## config.mk

```make
export PLATFORM = asap7
export DESIGN_NAME = lru_way_age_tracker_flat
export DESIGN_NICKNAME = d
export VERILOG_FILES = /design/src/rtl/lru_way_age_tracker_if.sv /design/src/rtl/lru_way_age_tracker.sv /design/src/flat_wrapper.sv
export SDC_FILE = /design/constraint.sdc
export NUM_CORES = 1
export LEC_CHECK = 0
export BUFFER_PORTS_ARGS = -buffer_cell BUFx4_ASAP7_75t_R
export CAP_MARGIN = 20
export CORE_ASPECT_RATIO = 0.5
export CORE_UTILIZATION = 40
export CORNER = BC
export CTS_CLUSTER_DIAMETER = 10
export DETAILED_ROUTE_END_ITERATION = 8
export GPL_ROUTABILITY_DRIVEN = 0
export SETUP_SLACK_MARGIN = 10.0
export SLEW_MARGIN = 20
export SYNTH_ARGS = -nofsm -noshare
export SYNTH_HDL_FRONTEND = slang
export SYNTH_SLANG_ARGS = --single-unit
export TNS_END_PERCENT = 30
```

## constraint.sdc

```tcl
# times in ps, capacitances in fF
create_clock -name i_clk -period 260 [get_ports i_clk]
set_clock_uncertainty 10 [all_clocks]
set_input_delay 0 -clock i_clk [delete_from_list [all_inputs] [get_ports i_clk]]
set_output_delay 0 -clock i_clk [all_outputs]
set_load 1 [all_outputs]
```

## src/rtl/lru_way_age_tracker_if.sv

```systemverilog
// rtl/lru_way_age_tracker_if.sv - request/response bundle between the LRU policy and the way age tracker
interface lru_way_age_tracker_if #(
    parameter int NUM_WAYS = 8
);
    localparam int CW = $clog2(NUM_WAYS);

    logic [NUM_WAYS-1:0]    accessed_way;
    logic                   update_age;
    logic [NUM_WAYS-1:0]    update_done;
    logic                   all_age_update_done;
    logic [NUM_WAYS*CW-1:0] way_age;
    logic [CW-1:0]          accessed_way_age;
    logic [NUM_WAYS-1:0]    expired;
    logic                   eviction_ready;
    logic                   onehot_err;

    modport master (
        output accessed_way,
        output update_age,
        input  update_done,
        input  all_age_update_done,
        input  way_age,
        input  accessed_way_age,
        input  expired,
        input  eviction_ready,
        input  onehot_err
    );

    modport slave (
        input  accessed_way,
        input  update_age,
        output update_done,
        output all_age_update_done,
        output way_age,
        output accessed_way_age,
        output expired,
        output eviction_ready,
        output onehot_err
    );
endinterface

```

## src/rtl/lru_way_age_tracker.sv

```systemverilog
// rtl/lru_way_age_tracker.sv - per-way LRU age counters updated under a request/done handshake
module lru_way_age_tracker #(
    parameter int NUM_WAYS = 8
) (
    input  logic                  i_clk,
    input  logic                  i_rst,
    lru_way_age_tracker_if.slave  bus
);
    localparam int CW = $clog2(NUM_WAYS);

    typedef enum logic [1:0] {
        S_IDLE,
        S_UPDATE,
        S_DONE
    } state_t;

    state_t                 r_state;
    state_t                 w_next;
    logic [CW-1:0]          r_age [NUM_WAYS];
    logic [CW-1:0]          r_acc_idx;
    logic [CW-1:0]          r_acc_age;
    logic [NUM_WAYS-1:0]    r_update_done;
    logic                   r_onehot_err;

    logic                   w_onehot;
    logic [CW-1:0]          w_idx;
    logic                   w_capture;
    logic                   w_reject;
    logic                   w_apply;
    logic                   w_set_done;
    logic                   w_clr_done;
    logic [NUM_WAYS*CW-1:0] w_way_age;
    logic [NUM_WAYS-1:0]    w_expired;
    logic [(1<<CW)-1:0]     w_seen;

    assign w_onehot = (bus.accessed_way != '0) &&
                      ((bus.accessed_way & (bus.accessed_way - NUM_WAYS'(1))) == '0);

    always_comb begin
        w_idx = '0;
        for (int i = 0; i < NUM_WAYS; i++) begin
            if (bus.accessed_way[i]) begin
                w_idx = CW'(i);
            end
        end
    end

    always_comb begin
        w_next     = r_state;
        w_capture  = 1'b0;
        w_reject   = 1'b0;
        w_apply    = 1'b0;
        w_set_done = 1'b0;
        w_clr_done = 1'b0;
        case (r_state)
            S_IDLE: begin
                if (bus.update_age) begin
                    if (w_onehot) begin
                        w_capture = 1'b1;
                        w_next    = S_UPDATE;
                    end else begin
                        w_reject  = 1'b1;
                    end
                end
            end
            S_UPDATE: begin
                w_apply    = 1'b1;
                w_set_done = 1'b1;
                w_next     = S_DONE;
            end
            S_DONE: begin
                if (!bus.update_age) begin
                    w_clr_done = 1'b1;
                    w_next     = S_IDLE;
                end
            end
            default: w_next = S_IDLE;
        endcase
    end

    always_ff @(posedge i_clk or posedge i_rst) begin
        if (i_rst) begin
            r_state <= S_IDLE;
        end else begin
            r_state <= w_next;
        end
    end

    // Only ways younger than the accessed one age by one, so the ages stay a permutation.
    always_ff @(posedge i_clk or posedge i_rst) begin
        if (i_rst) begin
            for (int i = 0; i < NUM_WAYS; i++) begin
                r_age[i] <= CW'(i);
            end
            r_acc_idx     <= '0;
            r_acc_age     <= '0;
            r_update_done <= '0;
            r_onehot_err  <= 1'b0;
        end else begin
            if (w_capture) begin
                r_acc_idx <= w_idx;
                r_acc_age <= r_age[w_idx];
            end
            if (w_reject) begin
                r_onehot_err <= 1'b1;
            end
            if (w_apply) begin
                for (int j = 0; j < NUM_WAYS; j++) begin
                    if (CW'(j) == r_acc_idx) begin
                        r_age[j] <= '0;
                    end else if (r_age[j] < r_acc_age) begin
                        r_age[j] <= r_age[j] + CW'(1);
                    end
                end
            end
            if (w_set_done) begin
                r_update_done <= '1;
            end else if (w_clr_done) begin
                r_update_done <= '0;
            end
        end
    end

    always_comb begin
        w_way_age = '0;
        w_expired = '0;
        w_seen    = '0;
        for (int k = 0; k < NUM_WAYS; k++) begin
            w_way_age[k*CW +: CW] = r_age[k];
            w_expired[k]          = (r_age[k] == CW'(NUM_WAYS - 1));
            w_seen[r_age[k]]      = 1'b1;
        end
    end

    assign bus.update_done         = r_update_done;
    assign bus.all_age_update_done = (&r_update_done) & bus.update_age;
    assign bus.way_age             = w_way_age;
    assign bus.accessed_way_age    = r_acc_age;
    assign bus.expired             = w_expired;
    assign bus.eviction_ready      = |w_expired;
    assign bus.onehot_err          = r_onehot_err;

    a_ages_permutation: assert property (@(posedge i_clk) disable iff (i_rst)
        (&w_seen[NUM_WAYS-1:0]));
endmodule

```

## src/flat_wrapper.sv

```systemverilog
// flat-port wrapper written by rule: the top's interface ports become plain ports
module lru_way_age_tracker_flat 
#(
    parameter int NUM_WAYS = 8
)
  (i_clk, i_rst, bus_accessed_way, bus_update_age, bus_update_done, bus_all_age_update_done, bus_way_age, bus_accessed_way_age, bus_expired, bus_eviction_ready, bus_onehot_err);
  lru_way_age_tracker_if #(.NUM_WAYS(NUM_WAYS)) bus_i ();
  input  logic i_clk;
  input  logic i_rst;
  input wire logic [$bits(bus_i.accessed_way)-1:0] bus_accessed_way;
  input wire logic [$bits(bus_i.update_age)-1:0] bus_update_age;
  output wire logic [$bits(bus_i.update_done)-1:0] bus_update_done;
  output wire logic [$bits(bus_i.all_age_update_done)-1:0] bus_all_age_update_done;
  output wire logic [$bits(bus_i.way_age)-1:0] bus_way_age;
  output wire logic [$bits(bus_i.accessed_way_age)-1:0] bus_accessed_way_age;
  output wire logic [$bits(bus_i.expired)-1:0] bus_expired;
  output wire logic [$bits(bus_i.eviction_ready)-1:0] bus_eviction_ready;
  output wire logic [$bits(bus_i.onehot_err)-1:0] bus_onehot_err;
  assign bus_i.accessed_way = bus_accessed_way;
  assign bus_i.update_age = bus_update_age;
  assign bus_update_done = bus_i.update_done;
  assign bus_all_age_update_done = bus_i.all_age_update_done;
  assign bus_way_age = bus_i.way_age;
  assign bus_accessed_way_age = bus_i.accessed_way_age;
  assign bus_expired = bus_i.expired;
  assign bus_eviction_ready = bus_i.eviction_ready;
  assign bus_onehot_err = bus_i.onehot_err;
  lru_way_age_tracker #(.NUM_WAYS(NUM_WAYS)) u_core (.i_clk(i_clk), .i_rst(i_rst), .bus(bus_i));
endmodule
```

**Word-level counts from Yosys, hierarchy flattened**

Cells that the tools add are included.

- Output and inout bits: 46
- Flip-flop bits (word level): 41
- Input bits: 11
- Logic and storage cells: 120

- Reductions and logical operators: 25
- Bitwise operators: 3
- Add/subtract/negate cells: 9
- Eq/ne operators: 20
- Muxes and demuxes: 41
- Order comparisons: 9

Operators with widths:

| kind | number |
|---|---|
| 3-bit 2-to-1 mux | 24 |
| 3-bit by 1-bit adder with 3-bit output, second input constant | 8 |
| 3-bit equality test, second input constant | 8 |
| 3-bit less-than comparator | 8 |
| 2-bit nonzero test | 9 |
| 8-bit 2-to-1 mux | 2 |
| 2-bit AND reduction | 8 |
| 3-bit equality test, first input constant | 4 |
| 1-bit 2-to-1 mux | 10 |
| 3-bit binary-select mux with 3-bit select | 1 |
| 8-bit AND | 1 |
| 8-bit logical NOT | 1 |
| 8-bit AND reduction | 1 |
| 8-bit nonzero test | 1 |
| 8-bit OR reduction | 1 |
| 8-bit by 1-bit subtractor with 8-bit output, second input constant | 1 |
| 2-bit by 3-bit equality test with 1-bit output, first input constant | 2 |
| 2-bit 2-to-1 mux | 3 |
| 2-bit case mux with 3 select lines | 1 |
| 4-bit greater-or-equal comparator, second input constant | 1 |
| 2-bit != test, second input constant | 2 |
| 3-bit NOT with 4-bit output | 1 |
| 1-bit by 3-bit equality test with 1-bit output, first input constant | 1 |
| 3-bit logical NOT | 1 |
| other kinds (7) | 7 |

**Longest topological paths before layout**

Gate-level depths: netlist of run 1.

- Word-level depth: 11
- Depth in mapped cells: 9
- Gate-level depth less buffers: 7

**Worst setup path before layout of run 1**

OpenSTA, ideal clock, no wires.

- Path kind: reg2reg
- Start: reg u_core.r_acc_age[0], in the netlist u_core.bus.accessed_way_age[0]
- End: reg u_core.r_age (netlist bit u_core.bus.way_age[22])
- Arrival: 182.6 ps
- Period minus slack after synthesis: 207.3 ps
- Setup time: 14.7 ps
- Required time: 235.3 ps
- Stages on the path, launching flop included: 8
- Path buffers: 0
- Setup slack: 52.7 ps
- Cell sequence: DFFASRHQNx1 INVx1 OA211x2 AO21x1 AO21x1 AND3x1 XNOR2x2 OA21x2

- Longest elaborated chain between the ends: 3

RTL lines:

| what | line | source |
|---|---|---|
| from (decl) | lru_way_age_tracker.sv:21 | `logic [CW-1:0] r_acc_age;` |
| from (signal assigned) | lru_way_age_tracker.sv:102 | `r_acc_age <= r_age[w_idx];` |
| 3-bit less-than comparator | lru_way_age_tracker.sv:111 | `end else if (r_age[j] < r_acc_age) begin` |
| 2-bit nonzero test (no source line) | n/a |  |
| 2-bit AND reduction (no source line) | n/a |  |
| to (signal, indexed assignment) | lru_way_age_tracker.sv:93 | `r_age[i] <= CW'(i);` |
| to (signal, indexed assignment) | lru_way_age_tracker.sv:112 | `r_age[j] <= r_age[j] + CW'(1);` |
| to (decl) | lru_way_age_tracker.sv:19 | `logic [CW-1:0] r_age [NUM_WAYS];` |

No other way between the ends.
A chain may end at the register's enable or synchronous reset.

**Final worst setup path of run 1**

Ends and elaborated chain as after synthesis.

==> impl_metrics.py, run 1 <==
metrics = {
    "die": {
        "die_w_um": 16.0,
        "coreArea_um2": 94.0,
        "initial_core_util_pct": 41.7,
        "fp-row-count": 25,
        "io_pins": 57,
        "die_area_um2": 144,
        "die_y_um": 9.00,
    },
    "clocking": {
        "clock_latency_ps": 41,
        "clock_path_buffers": 2,
        "clkSinkCount": 34,
        "ctsResizeCount": 0,
        "cts_made_buffers": 5,
        "clk_transition_reported_paths_ps": 15,
        "cts_tree": "done",
        "clock-root-buffer": "BUFx4",
        "htree_levels": 2,
    },
    "worst_setup_path": {
        "slowest_delay_ps": 45,
        "crit_path_frequent_cell": "AO21x1",
        "arrival_ps": 241,
        "ff2ff_path_depth": 7,
        "r2r_setup_slack_ps": 37,
        "critPathLaunchType": "register",
        "r2r_start": "u_core.bus.accessed_way_age[0]$_DFFE_PP0P_",
        "rr_endpoint": "u_core.bus.way_age[22]$_DFFE_PP1P_",
        "end_kind": "register",
        "critPathKind": "reg2reg",
        "crit_path_max_fanout": 9,
        "worstSetupStartpoint": "u_core.bus.accessed_way_age[0]$_DFFE_PP0P_",
        "cp.required_ps": 278,
        "crit_path_cell_trace": "INVx1 > OA211x2 > AO21x1 > AO21x1 > AND3x1 > XNOR2x2 > OA21x2",
        "worst_path_max_delay_cell": "DFFASRHQNx1",
    },
    "grt": {
        "grt_max_degree": 23,
        "grt_pass1_vias": 2969,
        "grt_usage_pct": 7.97,
        "grt_pass1_wl_um": 1460,
        "overflow": 0,
    },
    "finish": {
        "drive_gt1_share_pct": 38.8,
        "diodes": 0,
        "finalInstanceArea_um2": 47.6,
        "nNetsFinal": 421,
        "area.growth.synth_to_final_pct": 21.6,
    },
    "flow_run": {
        "maxCapViolations": 0,
    },
    "min_path": {
        "min_to": "u_core.bus.onehot_err$_DFFE_PP0P_",
        "hold_path_class": "in2reg",
        "hold_path_depth": 6,
        "worstHoldStart": "bus_accessed_way[2]",
    },
    "power": {
        "power_frac_comb_pct": 57.6,
        "p_total_uw": 1030,
        "clkPwrFrac_pct": 11.7,
        "irDropWorstVdd_mv": 4.16,
        "power.density_mw_per_mm2": 21700,
        "power.switching_uw": 414,
        "p_int_uw": 620,
        "p_sw_share_pct": 40.0,
        "leakage_uw": 0.0279,
        "pwr-share-seq_pct": 30.7,
    },
    "synth": {
        "ys_seq_area_share_pct": 32.9,
        "synth_area_um2": 39.2,
        "synth_warnings": 1,
        "synth_seq_cells": 34,
        "ys_types": 39,
        "syn_avg_cell_area_um2": 0.122,
        "syn_inst": 322,
    },
    "timing": {
        "layout_min_cycle_time_ps": 223,
        "min_period_over_period_pct": 85.7,
        "setup_viol": 0,
        "rsz0062_at_grt": "false",
        "slew_headroom_pct": 68.1,
        "maxSlewViolCount": 0,
        "max_freq_mhz": 4490,
        "hold_violations": 0,
        "worstMarginPinSlew_ps": 102,
        "fin_setup_tns_ps": 0,
    },
    "place": {
        "dp_hpwl_um": 700,
        "dpl_cell_area_um2": 46.3,
        "io_buffers": 56,
    },
    "detailed_routing": {
        "viasPerCell": 7.03,
        "drtAntennaViolNets": 0,
        "drt_first_iter_violations": 44,
        "vias": 3236,
        "firstDrtPassIters": 3,
        "drcViolationCount": 0,
        "wirelength_um": 917,
        "wire_per_inst_um": 1.99,
    },
    "status": {
        "status": "completed",
    },
}
==> cells in the final DEF (no fill, tap or decap), types with 2 or more instances in the layout <==
cell / n
BUFx4: 61
INVx1: 50
DFFASRHQNx1: 34
TIEHIx1: 34
NAND2x1: 22
OR3x1: 19
AO21x1: 19
OA21x2: 19
AND3x1: 19
AND2x2: 14
OAI21x1: 12
NOR2x1: 12
MAJx2: 11
OA211x2: 11
BUFx2: 11
OR4x1: 8
OR2x2: 7
BUFx3: 7
AOI21x1: 6
XNOR2x2: 5
AND4x1: 5
OR3x2: 4
AO32x1: 3
NOR3x1: 2
INVx2: 2
OAI22x1: 2
==> critical path, delay by kind of cell, from the launching register on <==
family	cells	cell delay, ps
xor gates and xnor gates	1	21
DFF	1	45
and+or+nand+nor	1	16
AOI/OAI and AO/OA	4	88
buffers and inverters	1	29
==> Yosys cell counts (all sizes together) <==
cell / n / share of area (%)
XNOR2: 5 / 2.0
AND4: 5 / 1.3
OA22: 1 / 0.37
OA21: 19 / 4.9
DFFASRHQN: 34 / 33
OAI21: 12 / 3.6
AOI21: 6 / 1.8
TIEHI: 1 / 0.11
XOR2: 1 / 0.41
AND3: 19 / 4.2
OA31: 1 / 0.56
AND5: 1 / 0.30
OR3: 24 / 5.6
NAND2: 22 / 4.9
INV: 52 / 5.9
OR2: 7 / 1.6
AND2: 15 / 3.5
OR4: 9 / 2.4
AO32: 3 / 0.89
OAI22: 2 / 0.74
AO211: 1 / 0.60
MAJ: 11 / 3.7
OA211: 11 / 3.3
AOI211: 1 / 0.45
BUF: 24 / 5.3
NOR3: 2 / 0.82
AOI221: 1 / 0.52
AO221: 1 / 0.37
NOR2: 12 / 2.7
AO21: 19 / 4.2
==> timing repair <==
action                                 4_1_cts  5_1_grt
setup buffers                                0        0
endpoints found under the hold margin       17        0
hold buffers                                 9        0
==> sequential cells by signal (all words and copies together), names as in the netlist <==
signal	count
u_core.bus.accessed_way_age	3
u_core.bus.onehot_err	1
u_core.bus.update_done	1
u_core.bus.way_age	24
u_core.r_acc_idx	3
u_core.r_state	2
==> per-stage QoR <==
step / cells / hold WS [ps] / setup slack [ps] / utilization, %
6_report: 460 / 2.21 / 37.2 / 50.7
5_1_grt: 460 / 2.27 / 31.8 / 50.7
4_1_cts: 460 / 1.09 / 38.1 / 50.7
3_5_place_dp: 444 / 13.4 / 40.3 / 49.3
3_3_place_gp: 444 / 13.2 / 44.3 / 49.3
2_1_floorplan: 355 / -7.61 / 52.7 / -
==> kinds of logic after synthesis <==
| logic type | Yosys count | synth area share, % |
|---|---|---|
| simple gates | 116 | 27.3 |
| other cells | 1 | 0.112 |
| compound gates | 78 | 22.3 |
| flops | 34 | 32.9 |
| buf+inv | 76 | 11.2 |
| xor+xnor | 6 | 2.46 |
| fa+ha+maj | 11 | 3.68 |
==> worst max-delay path by stage <==
| stage | to | depth (start not counted) | slack (ps) |
|---|---|---|---|
| floorplan | u_core.bus.way_age[22]$_DFFE_PP1P_ | 7 | 53 |
| global placement | u_core.bus.way_age[22]$_DFFE_PP1P_ | 7 | 44 |
| detailed placement | u_core.bus.way_age[22]$_DFFE_PP1P_ | 7 | 40 |
| CTS | u_core.bus.way_age[22]$_DFFE_PP1P_ | 7 | 38 |
| global route | u_core.bus.way_age[22]$_DFFE_PP1P_ | 7 | 32 |
| finish | u_core.bus.way_age[22]$_DFFE_PP1P_ | 7 | 37 |
==> layer usage <==
layer  GRT usage (%)  share of wire, %  routed length, µm
M7                 0                 0                  0
M6                 0                 0                  0
M5              1.87               2.6                 24
M4              2.38               8.5                 78
M3              15.4                47                429
M2              18.9                42                385
==> power by group through the flow <==
stage,sequential (µW),clock [µW],combinational (µW)
2_1_floorplan,295,0,457
3_3_place_gp,320,0,587
3_5_place_dp,321,0,593
4_1_cts,317,124,598
5_1_grt,323,129,620
6_report,318,121,596
==> layout make-up <==
| class | count | area, µm² |
|---|---|---|
| fillers | 533 | 46.4 |
| clock buffers | 7 | 0.656 |
| flip-flops and latches | 34 | 12.9 |
| repair buffers | 72 | 6.98 |
| inverters | 52 | 2.30 |
| multi-input cells | 211 | 21.9 |
| tie cells | 34 | 1.49 |
| well taps | 50 | 1.46 |
(Power assumes the default switching activity.)
==> run 2, diff against run 1 <==
ABC_CLOCK_PERIOD_IN_PS = 260   (was not set)
CELL_PAD_IN_SITES_DETAIL_PLACEMENT = 1   (was not set)
CELL_PAD_IN_SITES_GLOBAL_PLACEMENT = 1   (was not set)
PLACE_DENSITY_LB_ADDON = 0.1   (was not set)
==> run 2 against run 1 <==
Effect of this change:
- register-to-register slack got worse by 2 ps
- core utilization increased by 0.20 points
- final area increased by 0.40%
- routed wire length increased by 3.9%
- cell count decreased by 0.22%
- fmax decreased by 1.1%
- clock-buffer cell count increased by 1
- critical endpoint unchanged
==> impl_metrics.py, run 2 (synthesis gave the netlist of run 1 again) <==
metrics = {
    "clocking": {
        "cts_made_buffers": 5,
        "clock_latency_ps": 42,
        "clock-root-buffer": "BUFx4",
        "htree_levels": 2,
        "clock_path_buffers": 2,
        "clk_transition_reported_paths_ps": 16,
        "clkSinkCount": 34,
        "cts_tree": "done",
    },
    "timing": {
        "maxSlewViolCount": 0,
        "max_freq_mhz": 4440,
        "slew_headroom_pct": 68.9,
        "layout_min_cycle_time_ps": 225,
        "hold_violations": 0,
        "worstMarginPinSlew_ps": 99.4,
        "rsz0062_at_grt": "false",
        "min_period_over_period_pct": 86.6,
        "setup_viol": 0,
        "holdWs_ps": 2.49,
        "finalWorstSetupSlack_ps": 34.8,
        "fin_setup_tns_ps": 0,
    },
    "worst_setup_path": {
        "cp.required_ps": 278,
        "critPathKind": "reg2reg",
        "end_kind": "register",
        "arrival_ps": 243,
        "critPathLaunchType": "register",
        "crit_path_max_fanout": 9,
    },
    "grt": {
        "use_m3_pct": 16.6,
        "overflow": 0,
        "grt_pass1_vias": 3079,
        "grt_max_degree": 35,
        "grt_pass1_wl_um": 1520,
        "grt.busiest_layer": "M2",
        "m4_usage_pct": 2.65,
        "grt_usage_pct": 8.42,
        "grt_util_m2_pct": 19.9,
    },
    "die": {
        "fp-row-count": 25,
        "die_area_um2": 144,
        "initial_core_util_pct": 41.7,
        "die_y_um": 9.00,
        "die_w_um": 16.0,
        "coreArea_um2": 94.0,
        "io_pins": 57,
    },
    "finish": {
        "largest_register_ffs": 24,
        "area.growth.synth_to_final_pct": 22.1,
        "final_cell_mix": "BUFx4, INVx1, DFFASRHQNx1, TIEHIx1, NAND2x1",
        "nNetsFinal": 419,
        "final_common_cell": "BUFx4",
        "diodes": 0,
        "drive_gt1_share_pct": 38.6,
        "finalInstanceArea_um2": 47.8,
    },
    "power": {
        "p_total_uw": 1080,
        "irDropWorstVdd_mv": 4.38,
        "power.density_mw_per_mm2": 22500,
        "leakage_uw": 0.0281,
    },
    "detailed_routing": {
        "firstDrtPassIters": 4,
        "wire_per_inst_um": 2.08,
        "drcViolationCount": 0,
        "wirelength_um": 953,
        "drtAntennaViolNets": 0,
        "vias": 3252,
        "drt_first_iter_violations": 56,
        "viasPerCell": 7.08,
    },
    "place": {
        "io_buffers": 56,
        "dpl_cell_area_um2": 46.3,
        "dp_hpwl_um": 744,
        "dp_slack_ps": 39.4,
    },
    "min_path": {
        "hold_path_class": "in2reg",
    },
    "flow_run": {
        "maxCapViolations": 0,
    },
    "status": {
        "status": "completed",
    },
}
==> run 2: cell count changes in the layout (fill, tap and decap cells not counted), sizes merged <==
cell,previous run,this run
BUF,79,78
==> run 2: area by class of cell <==
type / instances / area (µm²)
tie: 34 / 1.49
multi-input combinational: 211 / 21.9
clock buffer: 8 / 0.991
fill: 679 / 46.2
timing repair buffer: 70 / 6.84
sequential: 34 / 12.9
inverter: 52 / 2.30
tap: 50 / 1.46
==> run 2: final timing paths <==
| kind | to | cells past startpoint | slack (ps) | startpoint |
|---|---|---|---|---|
| max | u_core.bus.way_age[22]$_DFFE_PP1P_ | 7 | 35 | u_core.bus.accessed_way_age[0]$_DFFE_PP0P_ |
| min | u_core.bus.onehot_err$_DFFE_PP0P_ | 6 | 2 | bus_accessed_way[2] |
| max reg2reg | u_core.bus.way_age[22]$_DFFE_PP1P_ | 7 | 35 | u_core.bus.accessed_way_age[0]$_DFFE_PP0P_ |
| min reg2reg | u_core.bus.onehot_err$_DFFE_PP0P_ | 1 | 28 | u_core.bus.onehot_err$_DFFE_PP0P_ |
| max in group asynchronous | u_core.bus.way_age[15]$_DFFE_PP1P_ | 5 | 184 | i_rst |
| min in group asynchronous | u_core.bus.way_age[5]$_DFFE_PP0P_ | 5 | 3 | i_rst |
==> run 2: through the flow <==
stage / util, % / cells
2_1_floorplan: - / 355
3_3_place_gp: 49.3 / 444
3_5_place_dp: 49.3 / 444
4_1_cts: 50.9 / 459
5_1_grt: 50.9 / 459
6_report: 50.9 / 459
==> run 2: report_power, final <==
part           total [µW]  switching (µW)  internal (µW)
combinational         597             271            326
sequential            316            78.2            238
clock                 164            70.0           93.9
==> run 2: layer usage <==
metal  vias to the layer above  wire [µm]  share of wire, %
M2                        1813        393                41
M3                         184        448                47
M6                           0          0                 0
M7                           -          0                 0
M4                          37         88               9.2
M1                        1218          -                 -
M5                           0         23               2.4
==> run 2: critical path, cell delays in order (launching register included) <==
cell and delay, ps:
DFFASRHQNx1 46, INVx1 29, OA211x2 39, AO21x1 16
AO21x1 18, AND3x1 16, XNOR2x2 21, OA21x2 15
==> run 2: what timing repair did <==
item,4_1_cts,5_1_grt
setup buffers,0,0
resized for setup,0,0
hold endpoints to repair,39,0
endpoints found under the setup margin,0,0
hold buffers,7,0
==> run 3, diff against run 2 <==
ABC_CLOCK_PERIOD_IN_PS = 240   (was 260)
RECOVER_POWER = 25   (was not set)
clock period = 240 ps   (was 260 ps; I/O delays follow)
==> run 3 against run 2 <==
Effect of this change:
- non-clock buffer count grew 4
- via count down 0.12%
- core utilization grew 0.34 points
- clock power is 10% higher
- clock-buffer cell count is 1 lower
==> impl_metrics.py, run 3 (synthesis gave the netlist of run 1 again) <==
metrics = {
    "detailed_routing": {
        "vias": 3248,
        "firstDrtPassIters": 4,
        "drcViolationCount": 0,
        "viasPerCell": 7.03,
        "wire_per_inst_um": 2.12,
        "wirelength_um": 981,
        "drtAntennaViolNets": 0,
        "drt_first_iter_violations": 103,
    },
    "grt": {
        "grt_max_degree": 35,
        "grt_pass1_vias": 3040,
        "grt_pass1_wl_um": 1550,
        "overflow": 0,
        "grt_usage_pct": 8.52,
    },
    "worst_setup_path": {
        "r2r_setup_slack_ps": 16,
        "crit_family": "compound AO/OA/AOI/OAI gates",
        "path_buf_inv": 1,
        "cp.required_ps": 258,
        "critPathKind": "reg2reg",
        "ff2ff_path_depth": 7,
        "crit_path_frequent_cell": "AO21x1",
        "slowest_delay_ps": 45,
        "rr_endpoint": "u_core.bus.way_age[22]$_DFFE_PP1P_",
        "crit_path_end": "u_core.bus.way_age[22]$_DFFE_PP1P_",
        "crit_path_max_fanout": 9,
        "r2r_start": "u_core.bus.accessed_way_age[0]$_DFFE_PP0P_",
        "worstSetupStartpoint": "u_core.bus.accessed_way_age[0]$_DFFE_PP0P_",
        "crit_path_cell_trace": "INVx1 > OA211x2 > AO21x1 > AO21x1 > AND3x1 > XNOR2x2 > OA21x2",
        "critPathLaunchType": "register",
        "arrival_ps": 242,
        "worst_path_max_delay_cell": "DFFASRHQNx1",
        "cp.depth": 7,
        "end_kind": "register",
    },
    "clocking": {
        "clock_path_buffers": 2,
        "clkSinkCount": 34,
        "clock-root-buffer": "BUFx4",
        "cts_made_buffers": 5,
        "htree_levels": 2,
        "ctsResizeCount": 0,
        "clk_transition_reported_paths_ps": 16,
        "postCtsSetupBuffers": 0,
        "clock_latency_ps": 42,
        "cts_tree": "done",
    },
    "timing": {
        "maxSlewViolCount": 0,
        "rsz0062_at_grt": "false",
        "min_period_over_period_pct": 93.2,
        "layout_min_cycle_time_ps": 224,
        "fin_setup_tns_ps": 0,
        "max_freq_mhz": 4470,
        "holdWs_ps": 3.41,
        "slew_headroom_pct": 56.2,
        "worstMarginPinSlew_ps": 140,
        "finalWorstSetupSlack_ps": 16.2,
        "setup_viol": 0,
        "hold_violations": 0,
    },
    "finish": {
        "final_util_pct": 51.2,
        "multi_input_area_um2": 21.9,
        "final_cells": 462,
        "nNetsFinal": 423,
        "diodes": 0,
        "ff_latch_area_um2": 12.9,
        "fill_cells": 681,
        "drive_gt1_share_pct": 39.1,
        "final_common_cell": "BUFx4",
        "final_cell_mix": "BUFx4, INVx1, DFFASRHQNx1, TIEHIx1, NAND2x1",
        "largest_register_ffs": 24,
        "area.growth.synth_to_final_pct": 22.9,
    },
    "die": {
        "die_y_um": 9.00,
        "die_w_um": 16.0,
        "die_area_um2": 144,
        "initial_core_util_pct": 41.7,
        "coreArea_um2": 94.0,
        "fp-row-count": 25,
        "io_pins": 57,
    },
    "power": {
        "irDropWorstVdd_mv": 5.56,
        "leakage_uw": 0.0285,
        "power.density_mw_per_mm2": 24600,
    },
    "status": {
        "status": "completed",
    },
    "place": {
        "dp_hpwl_um": 765,
        "io_buffers": 56,
        "dpl.cell_count": 448,
        "dp_slack_ps": 18.9,
    },
    "flow_run": {
        "maxCapViolations": 0,
    },
    "min_path": {
        "hold_path_class": "in2reg",
    },
}
[run 3: cell count changes in the layout (fill, tap and decap cells not counted), sizes merged]
cell / change
BUF: +3
[run 3: stage by stage]
stage                     cell area [µm²]  power, µW
after floorplan                      40.6        815
after global placement               46.7        998
after detailed placement             46.7       1010
after CTS                            48.2       1190
after global routing                 48.1       1230
final                                48.1       1180
[run 3: how the worst min path moves through the flow]
stage                     slack [ps]  cells past startpoint                start                                end
after floorplan                   -8                      2       bus_update_age      u_core.r_state[1]$_DFFE_PP0P_
after global placement            13                      3       bus_update_age      u_core.r_state[1]$_DFFE_PP0P_
after detailed placement          13                      3       bus_update_age      u_core.r_state[1]$_DFFE_PP0P_
after CTS                          2                      6  bus_accessed_way[2]  u_core.bus.onehot_err$_DFFE_PP0P_
after global routing               4                      6  bus_accessed_way[2]  u_core.bus.onehot_err$_DFFE_PP0P_
final                              3                      6  bus_accessed_way[2]  u_core.bus.onehot_err$_DFFE_PP0P_
[run 3: what timing repair did]
| action | in CTS | in global routing |
|---|---|---|
| endpoints found under the hold margin | 39 | 0 |
| hold buffers | 7 | 0 |
| setup endpoints to repair | 0 | 0 |
[run 3: worst register-to-register path: stages, from the launching register on]
cell and delay (ps):
DFFASRHQNx1 45, INVx1 29, OA211x2 40, AO21x1 16
AO21x1 17, AND3x1 16, XNOR2x2 22, OA21x2 15
[run 3: where the power goes]
group          switching [µW]  internal, µW
registers                73.5           258
clock network            74.9           106
logic                     309           362
[run 3: cell type report]
class	instances	share of cell area, %
clock buffer	7	2.03
multi-input combinational	211	45.4
inverter	52	4.78
timing repair buffer	74	14.9
tap	50	3.03
tie	34	3.09
sequential	34	26.8
[run 3: per-layer routing]
layer  up-vias  share of wire (%)  track usage [%]  wire [µm]
M2        1806                 42             20.1        416
M4          39                7.6             2.57         75
M6           0                  0                0          0
M1        1225                  -                -          -
M5           0                2.8             1.90         27
M3         178                 47             16.6        462
M7           -                  0                0          0
